<file path="src/rtl/nonrestoring_divider_32.sv">
//==============================================================================
// Module      : nonrestoring_divider_32
// Description : Multi-cycle non-restoring integer divider for the ALU DIV/DIVU
//               path. One quotient bit is produced per clock on the operand
//               magnitudes, then a single fix-up cycle restores the final
//               remainder and applies the result signs. The result is packed
//               as z = {remainder, quotient}, the same HI/LO layout as the
//               multiplier product.
//
// Ports       : clock        rising-edge clock
//               reset        synchronous, active-high
//               start        begin an operation (accepted only when idle)
//               signed_op    1 = DIV (two's complement), 0 = DIVU
//               a            dividend, sampled on the accepting edge
//               b            divisor, sampled on the accepting edge
//               busy         operation in progress, start ignored
//               done         one-cycle pulse, z / div_by_zero valid
//               div_by_zero  set with done when b == 0, held until next done
//               z            {remainder -> HI, quotient -> LO}
//
// Revision    : 1.0  initial release
//==============================================================================
`default_nettype none

module nonrestoring_divider_32 #(
    parameter int WIDTH = 32
) (
    input  logic               clock,
    input  logic               reset,
    input  logic               start,
    input  logic               signed_op,
    input  logic [WIDTH-1:0]   a,
    input  logic [WIDTH-1:0]   b,
    output logic               busy,
    output logic               done,
    output logic               div_by_zero,
    output logic [2*WIDTH-1:0] z
);

    //--------------------------------------------------------------------------
    // Constants
    //--------------------------------------------------------------------------
    localparam int                 c_CNT_W   = (WIDTH > 1) ? $clog2(WIDTH) : 1;
    localparam logic [c_CNT_W-1:0] c_CNT_ONE = c_CNT_W'(1);
    localparam logic [c_CNT_W-1:0] c_CNT_LAST = c_CNT_W'(WIDTH - 1);

    typedef enum logic [1:0] {
        S_IDLE  = 2'd0,
        S_ITER  = 2'd1,
        S_FIXUP = 2'd2
    } state_t;

    //--------------------------------------------------------------------------
    // State and datapath registers
    //--------------------------------------------------------------------------
    state_t             r_state;
    logic [WIDTH:0]     r_p;          // signed partial remainder, one guard bit
    logic [WIDTH-1:0]   r_q;          // dividend magnitude shifting into quotient
    logic [WIDTH-1:0]   r_b_mag;      // divisor magnitude
    logic [c_CNT_W-1:0] r_cnt;
    logic               r_sign_q;
    logic               r_sign_r;
    logic               r_dbz_op;     // current operation is a divide by zero
    logic [2*WIDTH-1:0] r_z;
    logic               r_done;
    logic               r_div_by_zero;

    //--------------------------------------------------------------------------
    // Next-state wires
    //--------------------------------------------------------------------------
    state_t             w_state_nxt;
    logic [WIDTH:0]     w_p_nxt;
    logic [WIDTH-1:0]   w_q_nxt;
    logic [WIDTH-1:0]   w_b_mag_nxt;
    logic [c_CNT_W-1:0] w_cnt_nxt;
    logic               w_sign_q_nxt;
    logic               w_sign_r_nxt;
    logic               w_dbz_op_nxt;
    logic [2*WIDTH-1:0] w_z_nxt;
    logic               w_done_nxt;
    logic               w_div_by_zero_nxt;

    //--------------------------------------------------------------------------
    // Input magnitudes (only meaningful on the accepting edge)
    //--------------------------------------------------------------------------
    logic [WIDTH-1:0] w_a_mag_in;
    logic [WIDTH-1:0] w_b_mag_in;
    logic             w_b_zero;

    assign w_a_mag_in = (signed_op && a[WIDTH-1]) ? -a : a;
    assign w_b_mag_in = (signed_op && b[WIDTH-1]) ? -b : b;
    assign w_b_zero   = (b == '0);

    //--------------------------------------------------------------------------
    // One non-restoring step. The shifted remainder may exceed WIDTH+1 bits,
    // but the post-add/subtract value always lies in [-|b|, |b|), so modular
    // arithmetic on WIDTH+1 bits yields the exact result.
    //--------------------------------------------------------------------------
    logic [WIDTH:0]   w_b_ext;
    logic [WIDTH:0]   w_p_shift;
    logic [WIDTH:0]   w_p_step;
    logic [WIDTH-1:0] w_q_step;

    assign w_b_ext   = {1'b0, r_b_mag};
    assign w_p_shift = {r_p[WIDTH-1:0], r_q[WIDTH-1]};
    assign w_p_step  = r_p[WIDTH] ? (w_p_shift + w_b_ext) : (w_p_shift - w_b_ext);
    assign w_q_step  = {r_q[WIDTH-2:0], ~w_p_step[WIDTH]};

    //--------------------------------------------------------------------------
    // Fix-up: restore a negative final remainder, then apply signs.
    //--------------------------------------------------------------------------
    logic [WIDTH:0]   w_p_fix;
    logic [WIDTH-1:0] w_rem_mag;
    logic [WIDTH-1:0] w_quo;
    logic [WIDTH-1:0] w_rem;

    assign w_p_fix   = r_p[WIDTH] ? (r_p + w_b_ext) : r_p;
    assign w_rem_mag = w_p_fix[WIDTH-1:0];
    assign w_quo     = r_sign_q ? -r_q : r_q;
    assign w_rem     = r_sign_r ? -w_rem_mag : w_rem_mag;

    //--------------------------------------------------------------------------
    // Next-state / datapath logic
    //--------------------------------------------------------------------------
    always_comb begin
        w_state_nxt       = r_state;
        w_p_nxt           = r_p;
        w_q_nxt           = r_q;
        w_b_mag_nxt       = r_b_mag;
        w_cnt_nxt         = r_cnt;
        w_sign_q_nxt      = r_sign_q;
        w_sign_r_nxt      = r_sign_r;
        w_dbz_op_nxt      = r_dbz_op;
        w_z_nxt           = r_z;
        w_done_nxt        = 1'b0;
        w_div_by_zero_nxt = r_div_by_zero;

        case (r_state)
            S_IDLE: begin
                if (start) begin
                    w_b_mag_nxt  = w_b_mag_in;
                    w_sign_q_nxt = signed_op & (a[WIDTH-1] ^ b[WIDTH-1]);
                    w_sign_r_nxt = signed_op & a[WIDTH-1];
                    w_p_nxt      = '0;
                    w_cnt_nxt    = '0;
                    w_dbz_op_nxt = w_b_zero;
                    if (w_b_zero) begin
                        // No iterations run; Q carries the raw dividend so
                        // the fix-up cycle can return it in the HI word.
                        w_q_nxt     = a;
                        w_state_nxt = S_FIXUP;
                    end else begin
                        w_q_nxt     = w_a_mag_in;
                        w_state_nxt = S_ITER;
                    end
                end
            end

            S_ITER: begin
                w_p_nxt   = w_p_step;
                w_q_nxt   = w_q_step;
                w_cnt_nxt = r_cnt + c_CNT_ONE;
                if (r_cnt == c_CNT_LAST) begin
                    w_state_nxt = S_FIXUP;
                end
            end

            S_FIXUP: begin
                if (r_dbz_op) begin
                    w_z_nxt           = {r_q, {WIDTH{1'b1}}};
                    w_div_by_zero_nxt = 1'b1;
                end else begin
                    w_z_nxt           = {w_rem, w_quo};
                    w_div_by_zero_nxt = 1'b0;
                end
                w_done_nxt  = 1'b1;
                w_state_nxt = S_IDLE;
            end

            default: begin
                w_state_nxt = S_IDLE;
            end
        endcase
    end

    //--------------------------------------------------------------------------
    // Registers
    //--------------------------------------------------------------------------
    always_ff @(posedge clock) begin
        if (reset) begin
            r_state       <= S_IDLE;
            r_p           <= '0;
            r_q           <= '0;
            r_b_mag       <= '0;
            r_cnt         <= '0;
            r_sign_q      <= 1'b0;
            r_sign_r      <= 1'b0;
            r_dbz_op      <= 1'b0;
            r_z           <= '0;
            r_done        <= 1'b0;
            r_div_by_zero <= 1'b0;
        end else begin
            r_state       <= w_state_nxt;
            r_p           <= w_p_nxt;
            r_q           <= w_q_nxt;
            r_b_mag       <= w_b_mag_nxt;
            r_cnt         <= w_cnt_nxt;
            r_sign_q      <= w_sign_q_nxt;
            r_sign_r      <= w_sign_r_nxt;
            r_dbz_op      <= w_dbz_op_nxt;
            r_z           <= w_z_nxt;
            r_done        <= w_done_nxt;
            r_div_by_zero <= w_div_by_zero_nxt;
        end
    end

    //--------------------------------------------------------------------------
    // Outputs. busy drops in the done cycle because the state is back in IDLE,
    // which is what lets a start in that cycle be accepted.
    //--------------------------------------------------------------------------
    assign busy        = (r_state != S_IDLE);
    assign done        = r_done;
    assign div_by_zero = r_div_by_zero;
    assign z           = r_z;

endmodule

`default_nettype wire

</file>
<file path="config.mk">
export PLATFORM = ihp-sg13g2
export DESIGN_NAME = nonrestoring_divider_32
export DESIGN_NICKNAME = d
export VERILOG_FILES = /design/src/rtl/nonrestoring_divider_32.sv
export SDC_FILE = /design/constraint.sdc
export NUM_CORES = 1
export LEC_CHECK = 0
export BUFFER_PORTS_ARGS = -buffer_cell sg13g2_buf_1
export CORE_ASPECT_RATIO = 0.6
export CORE_MARGIN = 18
export CORE_UTILIZATION = 45
export DETAILED_ROUTE_END_ITERATION = 10
export PLACE_DENSITY = 0.69
export SYNTH_ARGS = -nofsm -noshare
export SYNTH_HDL_FRONTEND = slang
export SYNTH_SLANG_ARGS = --single-unit
export TNS_END_PERCENT = 30
</file>
<file path="constraint.sdc">
create_clock -name clock -period 4.1 [get_ports clock]
set_input_delay 0.82 -clock clock [delete_from_list [all_inputs] [get_ports clock]]
set_output_delay 0.82 -clock clock [all_outputs]
set_load 0.05 [all_outputs]
</file>
==> run summary, run 1 <==
The number of storage elements in the synthesis netlist came out at between 150 and 200. The routed layout has 16000 vias. The switching power summed over all nets came out at 2.00 mW. The routed length on Metal4 came out at roughly 2600 um. After detailed routing, the Metal3 layer carries 34000 um of wire.

The total die area is around 83000 um^2. The filler cell count in the final layout is ~3700. The number of placed cells counting well taps came out at around 2500. The critical path starts at r_b_mag[6].

The proportion of power drawn by the clock network came out at ~35%. The internal reg-to-reg setup slack came out at between 0.2 and 0.3 ns. The worst IR drop on VDD came out at between 4000 and 5000 uV. The checks that failed: fanout limit. After global routing the overflow that remains totals 0. The startpoint identified for the worst register-to-register timing path is r_b_mag[6]. The number of non-filler instances in the completed layout is between 2000 and 3000.

Of the synthesized area, sequential elements account for about 30%. The largest total area in the synthesized netlist belongs to dfrbpq_1. The number of cell rows is ~50. The worst clock skew is between 0.009 and 0.01 ns. The clock sink total is 173. Per report_power, the combinational group accounts for between 20% and 30% of the total.

The worst slack at placement came out at -0.0506 ns. The first global-routing pass estimated 107000 um of wire. The total number of tap cells came out at 0. The number of max-fanout violations in the final report came out at 1. Once the clock tree was built, the setup fixing pass inserted 0 buffers. The internal portion of the total power is around 5 mW. The portion of the clock cycle consumed by the worst path in the final layout came out at between 90% and 100%. The flow ran to the end, but the final reports show violations. The clock edge transition at the registers on the reported setup and hold paths is ~0.020 ns. Hold timing on the final database bottoms out at a slack of between 0.3 and 0.4 ns. The transition time at the pin with the least slew margin came out at about 0.44 ns. The detailed placer's ending HPWL is between 50000 and 60000 um.

The post-synthesis instance area is approximately 29000 um^2. The longest individual stage delay on the worst path came out at roughly 0.3 ns. The type of the worst setup path is reg2reg. Setup violations remaining at the end of the flow were counted as 0. The number of global-route vias before repair is about 16000. The cell sitting at the root of the clock tree is a buf_16. STA puts the critical path data arrival time at around 4.0 ns. The boundary pin count is ~140.

The H-tree depth is 5. The count of buffering cells on the critical path with inverters included is 1. Summed over its instances, the top area cell type makes up between 20 and 30% of the synthesized netlist area. Wires add up to between 60000 and 70000 um.

The number of clock buffers added by TritonCTS is between 40 and 50. The peak clock frequency supported by timing came out at between 200 and 300 MHz. A synthesized cell averages 12.7 um^2. The largest net degree at the start of global routing is 17. The final weighted congestion of routability-driven global placement is roughly 0.51. The fraction of layout instances using a drive strength above 1 is 3.23%.

The critical path goes through buf_1 -> nor2_2 -> o21ai_1 -> nand4_1 -> a21oi_1 -> o21ai_1 -> a221oi_1 -> or2_1 -> a221oi_1 -> mux2_1 -> xnor2_1 -> nand4_1 -> nor4_2 -> and3_2 -> a21o_1 -> nand3_1 -> xnor2_1 -> o21ai_1 -> a21o_1. The required time of the critical path is 4.27 ns. The count of unresolved DRC violations after routing came out at 0. The largest individual stage delay along the critical path comes from the cell dfrbpq_1. Leaving out fill and tap cells, the most frequent cell in the layout is buf_1. Setup slack on the critical path of the routed design comes to 0.271 ns. Buffers placed on the I/O ports in this run total about 130.

The wire length the detailed router placed on Metal2 is approximately 32000 um. The number of cells on the worst reg-to-reg path is 19. The final count of hold timing violations is 0. The number of nets in the final layout is between 2000 and 3000. The violation count after the first detailed-route iteration came out at roughly 1000. The type of element launching the critical path is a flop. Setup repair after global routing could not meet its margin everywhere. TritonCTS built the clock tree. The growth of design area from synthesis to finish came out at 13.2%. The most prevalent standard cell on the critical path is o21ai_1. The max-capacitance violation count is 0. The die is about 360 um wide.

The max-slew violation count came to 0. The worst register-to-register path ends at z[61]. The headroom to the max-slew limit is 82.5%.

The worst setup path is captured at a flop. The type of the most critical hold path is reg2reg. The final antenna diode count is 0. The maximum fanout count along the critical path came out at 8.

The per-cell routed wire length is 26.9 um. The library cells used most frequently in the layout, excluding fill and tap cells, are buf_1, nor2_1, xnor2_1, o21ai_1, nand2_1. The cell depth of the worst setup path is 19. The accumulated negative setup slack came out at 0 ns. Counting distinct cell types in the post-synthesis netlist gives 39. Net switching is 28.9% of the power. In this run the remaining antenna-violating nets after routing total 0. By area the synthesized netlist is led by dfrbpq_1, xnor2_1, nor2_1, o21ai_1, a21oi_1. The later-pin clock latency in the skew report is about 0.30 ns.

The maximum clock insertion buffer count is 3. The core occupancy in the finished layout came out at around half. Synthesis handed over a netlist of around 2300 instances. The length of the first detailed-routing pass in iterations came out at 5.

Once the floorplan was initialized, standard cells occupied between 40 and 50% of the core. The chip height is approximately 230 um. The cell area power density is between 200 and 250 nW/um^2. The cell family with the largest share of critical-path delay is simple AND/OR/NAND/NOR gates. The core footprint came out at ~63000 um^2.

The total leakage power came out at roughly 2000 nW. The detail-routed via count per cell is between 6 and 7. The number of antenna violations at the first check in global routing is 0.

The highest signal layer in the routed design is Metal5. The flip-flop cell with the highest count after synthesis is dfrbpq_1. The sequential share of power came out at 37.2%. Global routing consumed, over all layers together, 10.6% of the routing resources.

The synthesis warning total came out at 1. Following the worst setup path forward leads to its endpoint at z[61]. The minimum clock period after layout is 3.83 ns.
==> synth_stat cells (12+ instances only) <==
cell type and count:
buf_1 194, xnor2_1 200, or2_1 33, nand3b_1 16
nand2b_1 33, buf_2 34, dfrbpq_1 173, nor4_1 20
nor2b_1 16, nand4_1 22, o21ai_1 199, inv_1 98
nand3_1 68, and2_1 34, xor2_1 62, or3_1 16
nor4_2 15, a21o_1 33, a221oi_1 44, a21oi_1 174
nor2_1 298, nand2_1 198, buf_4 26, nor3_1 121
a22oi_1 69, and3_1 12
==> how the worst min path moves through the flow <==
stage                         from        to  slack (ns)  cells past startpoint
after floorplan           r_cnt[3]  r_cnt[3]        0.31                      2
after global placement       z[59]     z[59]        0.29                      2
after detailed placement     z[57]     z[57]        0.29                      2
after CTS                    z[57]     z[57]        0.30                      2
after global routing         z[57]     z[57]        0.32                      2
final                        z[57]     z[57]        0.30                      2
==> flip-flops by register name, summed over array words and instances (netlist names) <==
register	flops
z	64
r_p	33
r_b_mag	32
r_q	32
r_cnt	5
r_state	2
div_by_zero	1
done	1
r_dbz_op	1
r_sign_q	1
r_sign_r	1
==> worst reg2reg max path, delay by kind of cell, from the launching register on <==
kind	cells	stage delay, ns
DFF	1	0.30
xor gates and xnor gates	2	0.29
buffers and inverters	1	0.18
and+or+nand+nor	7	1.45
muxes	1	0.18
AOI/OAI and AO/OA	8	1.32
==> final cells by class <==
| class | instances | area [um^2] | area share, % |
|---|---|---|---|
| multi-input combinational | 1716 | 17200 | 53.3 |
| sequential | 173 | 8480 | 26.2 |
| timing repair buffer | 342 | 2510 | 7.77 |
| clock buffer | 49 | 2220 | 6.88 |
| tie | 173 | 1260 | 3.89 |
| inverter | 100 | 548 | 1.70 |
| clock inverter | 13 | 70.8 | 0.219 |
==> cell families after synthesis <==
kind of cell,count (synthesis),synth area share (%)
and+or+nand+nor,927,28.3
muxes,7,0.445
xor gates and xnor gates,262,13.3
AOI/OAI and AO/OA,520,18.2
DFF,173,29.7
other,1,0.0254
buffers and inverters,362,10.0
==> metal layers <==
| layer | vias up | track usage [%] |
|---|---|---|
| Metal1 | 8153 | - |
| Metal2 | 7272 | 23.3 |
| Metal3 | 508 | 19.2 |
| Metal4 | 18 | 0.111 |
| Metal5 | - | 0.0486 |
==> timing repair <==
action | CTS | global route
setup endpoints to repair | 0 | 9
gates resized for setup | 0 | 2
hold buffers | 0 | 0
==> per-stage QoR <==
step | instance area (um^2) | total power, mW
finish | 32300 | 6.92
global route | 32300 | 7.21
CTS | 32300 | 6.89
detailed placement | 30000 | 4.42
global placement | 30000 | 4.37
floorplan | 29800 | 4.05
==> power groups by stage <==
stage / sequential (mW) / combinational (mW) / clock, mW
2_1_floorplan: 2.48 / 1.56 / 0
3_3_place_gp: 2.59 / 1.79 / 0
3_5_place_dp: 2.59 / 1.83 / 0
4_1_cts: 2.57 / 1.85 / 2.46
5_1_grt: 2.59 / 2.07 / 2.54
6_report: 2.58 / 1.89 / 2.45
Power figures use the tool's default switching activity.
==> run 2: changes to the inputs <==
--- a/config.mk
+++ b/config.mk
@@ -5,9 +5,9 @@
 export SDC_FILE = /design/constraint.sdc
 export NUM_CORES = 1
 export LEC_CHECK = 0
-export BUFFER_PORTS_ARGS = -buffer_cell sg13g2_buf_1
+export BUFFER_PORTS_ARGS = -buffer_cell sg13g2_buf_2
 export CORE_ASPECT_RATIO = 0.6
-export CORE_MARGIN = 18
+export CORE_MARGIN = 24
 export CORE_UTILIZATION = 45
 export DETAILED_ROUTE_END_ITERATION = 10
 export PLACE_DENSITY = 0.69
==> run 2 against run 1 <==
Against the previous run:
- the flow still finishes with violations (fanout limit)
- clock skew hardly changed
- final cell count is 0.12% lower
- sequential cell count stayed put
- via count is 0.66% higher
- global-route usage is 0.67 points lower
- highest routed layer unchanged
==> run summary, run 2 (synthesis gave the netlist of run 1 again) <==
The portion of the clock cycle consumed by the worst path in the final layout came out at 93.6% (+0.23 points). The worst setup path is launched from a flop. The arrival time at the worst endpoint came out at 4.02 ns (+0.02 ns). The detailed-routed wire length on Metal3 came out at 34200 um (+0.57%).

The minimum clock period after layout was 3.84 ns (+0.00931 ns). The final antenna diode count is 0 (unchanged). The starting utilization of the core area came to 46.5% (+0.84 points). The detailed placer's ending HPWL is 56800 um (+1.8%).

The clock edge transition at the registers on the reported setup and hold paths is 0.02 ns (about the same). The total number of tap cells is 0 (unchanged). The chip height came to 243 um (+5.2%). The critical path starts at r_b_mag[1]. The detail-routed via count per cell was 6.26 (+0.78%).

The fraction of layout instances using a drive strength above 1 is 8.62% (+5.4 points). The sequential share of power came to 37.1% (about the same). TritonCTS built the clock tree. The violation count after the first detailed-route iteration came out at 1049 (+5.1%).

The maximum clock insertion buffer count came out at 3 (unchanged). The total detailed-routing wirelength came out at 70300 um (+1.9%). The number of cell rows came out at 50 (-2.0%). The slowest stage of the critical path is the nand4_1 cell.

The routed length on Metal4 is 2630 um (+2.8%). The required time of the critical path is 4.28 ns (about the same). The fraction of power spent switching nets is 28.9% (about the same).

The max-slew violation count came to 0 (unchanged). The accumulated negative setup slack is 0 ns (unchanged). The total leakage power is 1970 nW (-3.2%).

The boundary pin count came out at 135 (unchanged). The antenna violation net count after detailed routing is 0 (unchanged). The longest individual stage delay on the worst path was 0.36 ns (+0.06 ns). The endpoint kind of the worst setup timing path is a flop. The final weighted congestion of routability-driven global placement was 0.486 (-4.8%). The number of global-route vias before repair was 15900 (-0.67%). The switching power summed over all nets is 2.00 mW (+0.15%).

The number of antenna violations at the first check in global routing is 0 (unchanged). The most numerous cell type found on the critical path is nor3_1. The final-layout worst hold slack is 0.303 ns (+0.00253 ns).

The number of max-fanout violations in the final report is 1 (unchanged). The register area came out at 8480 um^2 (unchanged). The hold buffer count at cts is 0 (unchanged). From synthesis to final layout, the design area changed by 13.9%. The number of non-filler instances in the completed layout came out at 2563 (-0.12%). The number of nets in the final layout was 2620 (-0.11%). The most common cell after layout, fill and taps aside is nor2_1.

The horizontal extent of the die came to 373 um (+3.3%). The flip-flop count of the largest register after layout came out at 64 (unchanged). In this run the most critical hold path is launched from z[57].

The overall overflow remaining after global route is 0 (unchanged). The maximum fanout count along the critical path came out at 8 (unchanged). The count of unresolved DRC violations after routing came to 0 (unchanged). The worst IR drop on VDD is 7190 uV (+51%).

The part of the power in combinational logic came out at 27.5% (+0.2 points). The wire length the detailed router placed on Metal2 came out at 33400 um (+3.9%). In this run the critical register-to-register path is launched from r_b_mag[1]. The cell at the root of the clock tree is buf_16. The count of buffering cells on the critical path with inverters included came out at 1 (unchanged). The number of buffers created by CTS is 49 (unchanged).

The filler cell count in the final layout came out at 3586 (-3.7%). The signal on the critical path passes through buf_1 -> nor2_1 -> nor3_1 -> a22oi_1 -> nor3_1 -> o21ai_1 -> nand4_1 -> and2_1 -> a221oi_1 -> or2_1 -> a221oi_1 -> or4_1 -> and3_1 -> nor3_1 -> mux2_1 -> nand3_1 -> xnor2_1 -> o21ai_1 -> a21o_1. The internal power consumption is 4.92 mW (about the same). The peak clock frequency supported by timing came to 261 MHz (-0.24%). The clock sink total is 173 (unchanged).

The headroom to the max-slew limit came out at 80.7% (-1.8 points). The final count of hold timing violations was 0 (unchanged). The number of placed cells counting well taps came out at 2496 (-0.32%).

The total die area came out at 90700 um^2 (+8.7%). In the layout the commonest cells are nor2_1, xnor2_1, o21ai_1, buf_1, nand2_1. The final reports fail on fanout limit. The per-cell routed wire length came out at 27.4 um (+2.1%). The vias after detailed routing is 16100 (+0.66%).

The proportion of power drawn by the clock network came out at 35.4% (about the same). The worst clock skew came to 0.00948 ns (-0.000420 ns). The type of the worst setup path is reg2reg. The number of port buffers is 134 (unchanged).

The first-pass GRT wire length is 107000 um (about the same). The length of the first detailed-routing pass in iterations is 5 (unchanged). Setup repair after global routing could not meet its margin everywhere. The core footprint was 61400 um^2 (-1.8%). The H-tree depth is 5 (unchanged). The tightest min-delay check is of the reg2reg type. The flow ran to the end, but the final reports show violations. The transition time at the pin with the least slew margin came to 0.485 ns (+0.0462 ns). The later-pin clock latency in the skew report came out at 0.30 ns (about the same).

The final count of negative-setup-slack endpoints is 0 (unchanged). The overall routing resource usage came out at 9.91% (-0.67 points). The footprint of the multi-input gates is 17200 um^2 (about the same). The max-capacitance violation count is 0 (unchanged). The cell family with the largest share of critical-path delay is simple AND/OR/NAND/NOR gates. The cell area power density is 213 nW/um^2 (-0.58%). The largest net degree at the start of global routing is 17 (unchanged).
==> run 2: cell count changes in the layout (fill, tap and decap cells not counted) <==
cell and delta:
and4_1 +1, and4_2 -1, buf_1 -140, buf_2 +139, buf_4 -1, buf_8 -1
nor3_1 -2, nor3_2 +2
==> run 2: routing by layer <==
layer	GRT usage (%)	part of all wire (%)	vias up
Metal5	0	0.063	-
Metal4	0.132	3.7	15
Metal3	17.6	49	542
Metal2	22.3	48	7383
Metal1	-	-	8117
==> run 2: cell type report <==
| cell class | count | area share (%) |
|---|---|---|
| tie cells | 173 | 3.86 |
| flip-flops and latches | 173 | 26.1 |
| inverters | 100 | 1.69 |
| clock inverters | 13 | 0.218 |
| clock buffers | 49 | 6.84 |
| repair buffers | 339 | 8.35 |
| multi-input cells | 1716 | 53.0 |
==> run 2: path summary, 6_finish.rpt <==
kind	to	cells after the start	slack, ns
setup / recovery	z[61]	19	0.26
hold / removal	z[57]	2	0.30
setup reg to reg	z[61]	19	0.26
hold reg to reg	z[57]	2	0.30
==> run 2: power groups by stage <==
| stage | Combinational (mW) | Sequential (mW) | Clock, mW |
|---|---|---|---|
| finish | 1.90 | 2.57 | 2.45 |
| global route | 2.08 | 2.58 | 2.54 |
| CTS | 1.86 | 2.57 | 2.46 |
| detailed placement | 1.85 | 2.58 | 0 |
| global placement | 1.79 | 2.58 | 0 |
| floorplan | 1.56 | 2.48 | 0 |
==> run 2: worst register-to-register path, stage by stage (launching register included) <==
cell	delay [ns]
dfrbpq_1	0.22
buf_1	0.17
nor2_1	0.14
nor3_1	0.08
a22oi_1	0.24
nor3_1	0.16
o21ai_1	0.25
nand4_1	0.36
and2_1	0.17
a221oi_1	0.18
or2_1	0.17
a221oi_1	0.07
or4_1	0.32
and3_1	0.13
nor3_1	0.23
mux2_1	0.19
nand3_1	0.20
xnor2_1	0.15
o21ai_1	0.15
a21o_1	0.14
==> run 2: timing repair <==
item                       CTS  global route
setup buffers                0             5
resized for setup            0             4
setup endpoints to repair    0            28
==> run 2: per-stage QoR <==
step	utilization (%)	area (um^2)	setup slack [ns]	power [mW]
2_1_floorplan	-	29800	0.507	4.05
3_3_place_gp	49.1	30100	-0.0809	4.37
3_5_place_dp	49.1	30100	-0.179	4.43
4_1_cts	52.8	32400	0.175	6.89
5_1_grt	52.9	32500	-0.00980	7.20
6_report	52.9	32500	0.262	6.93
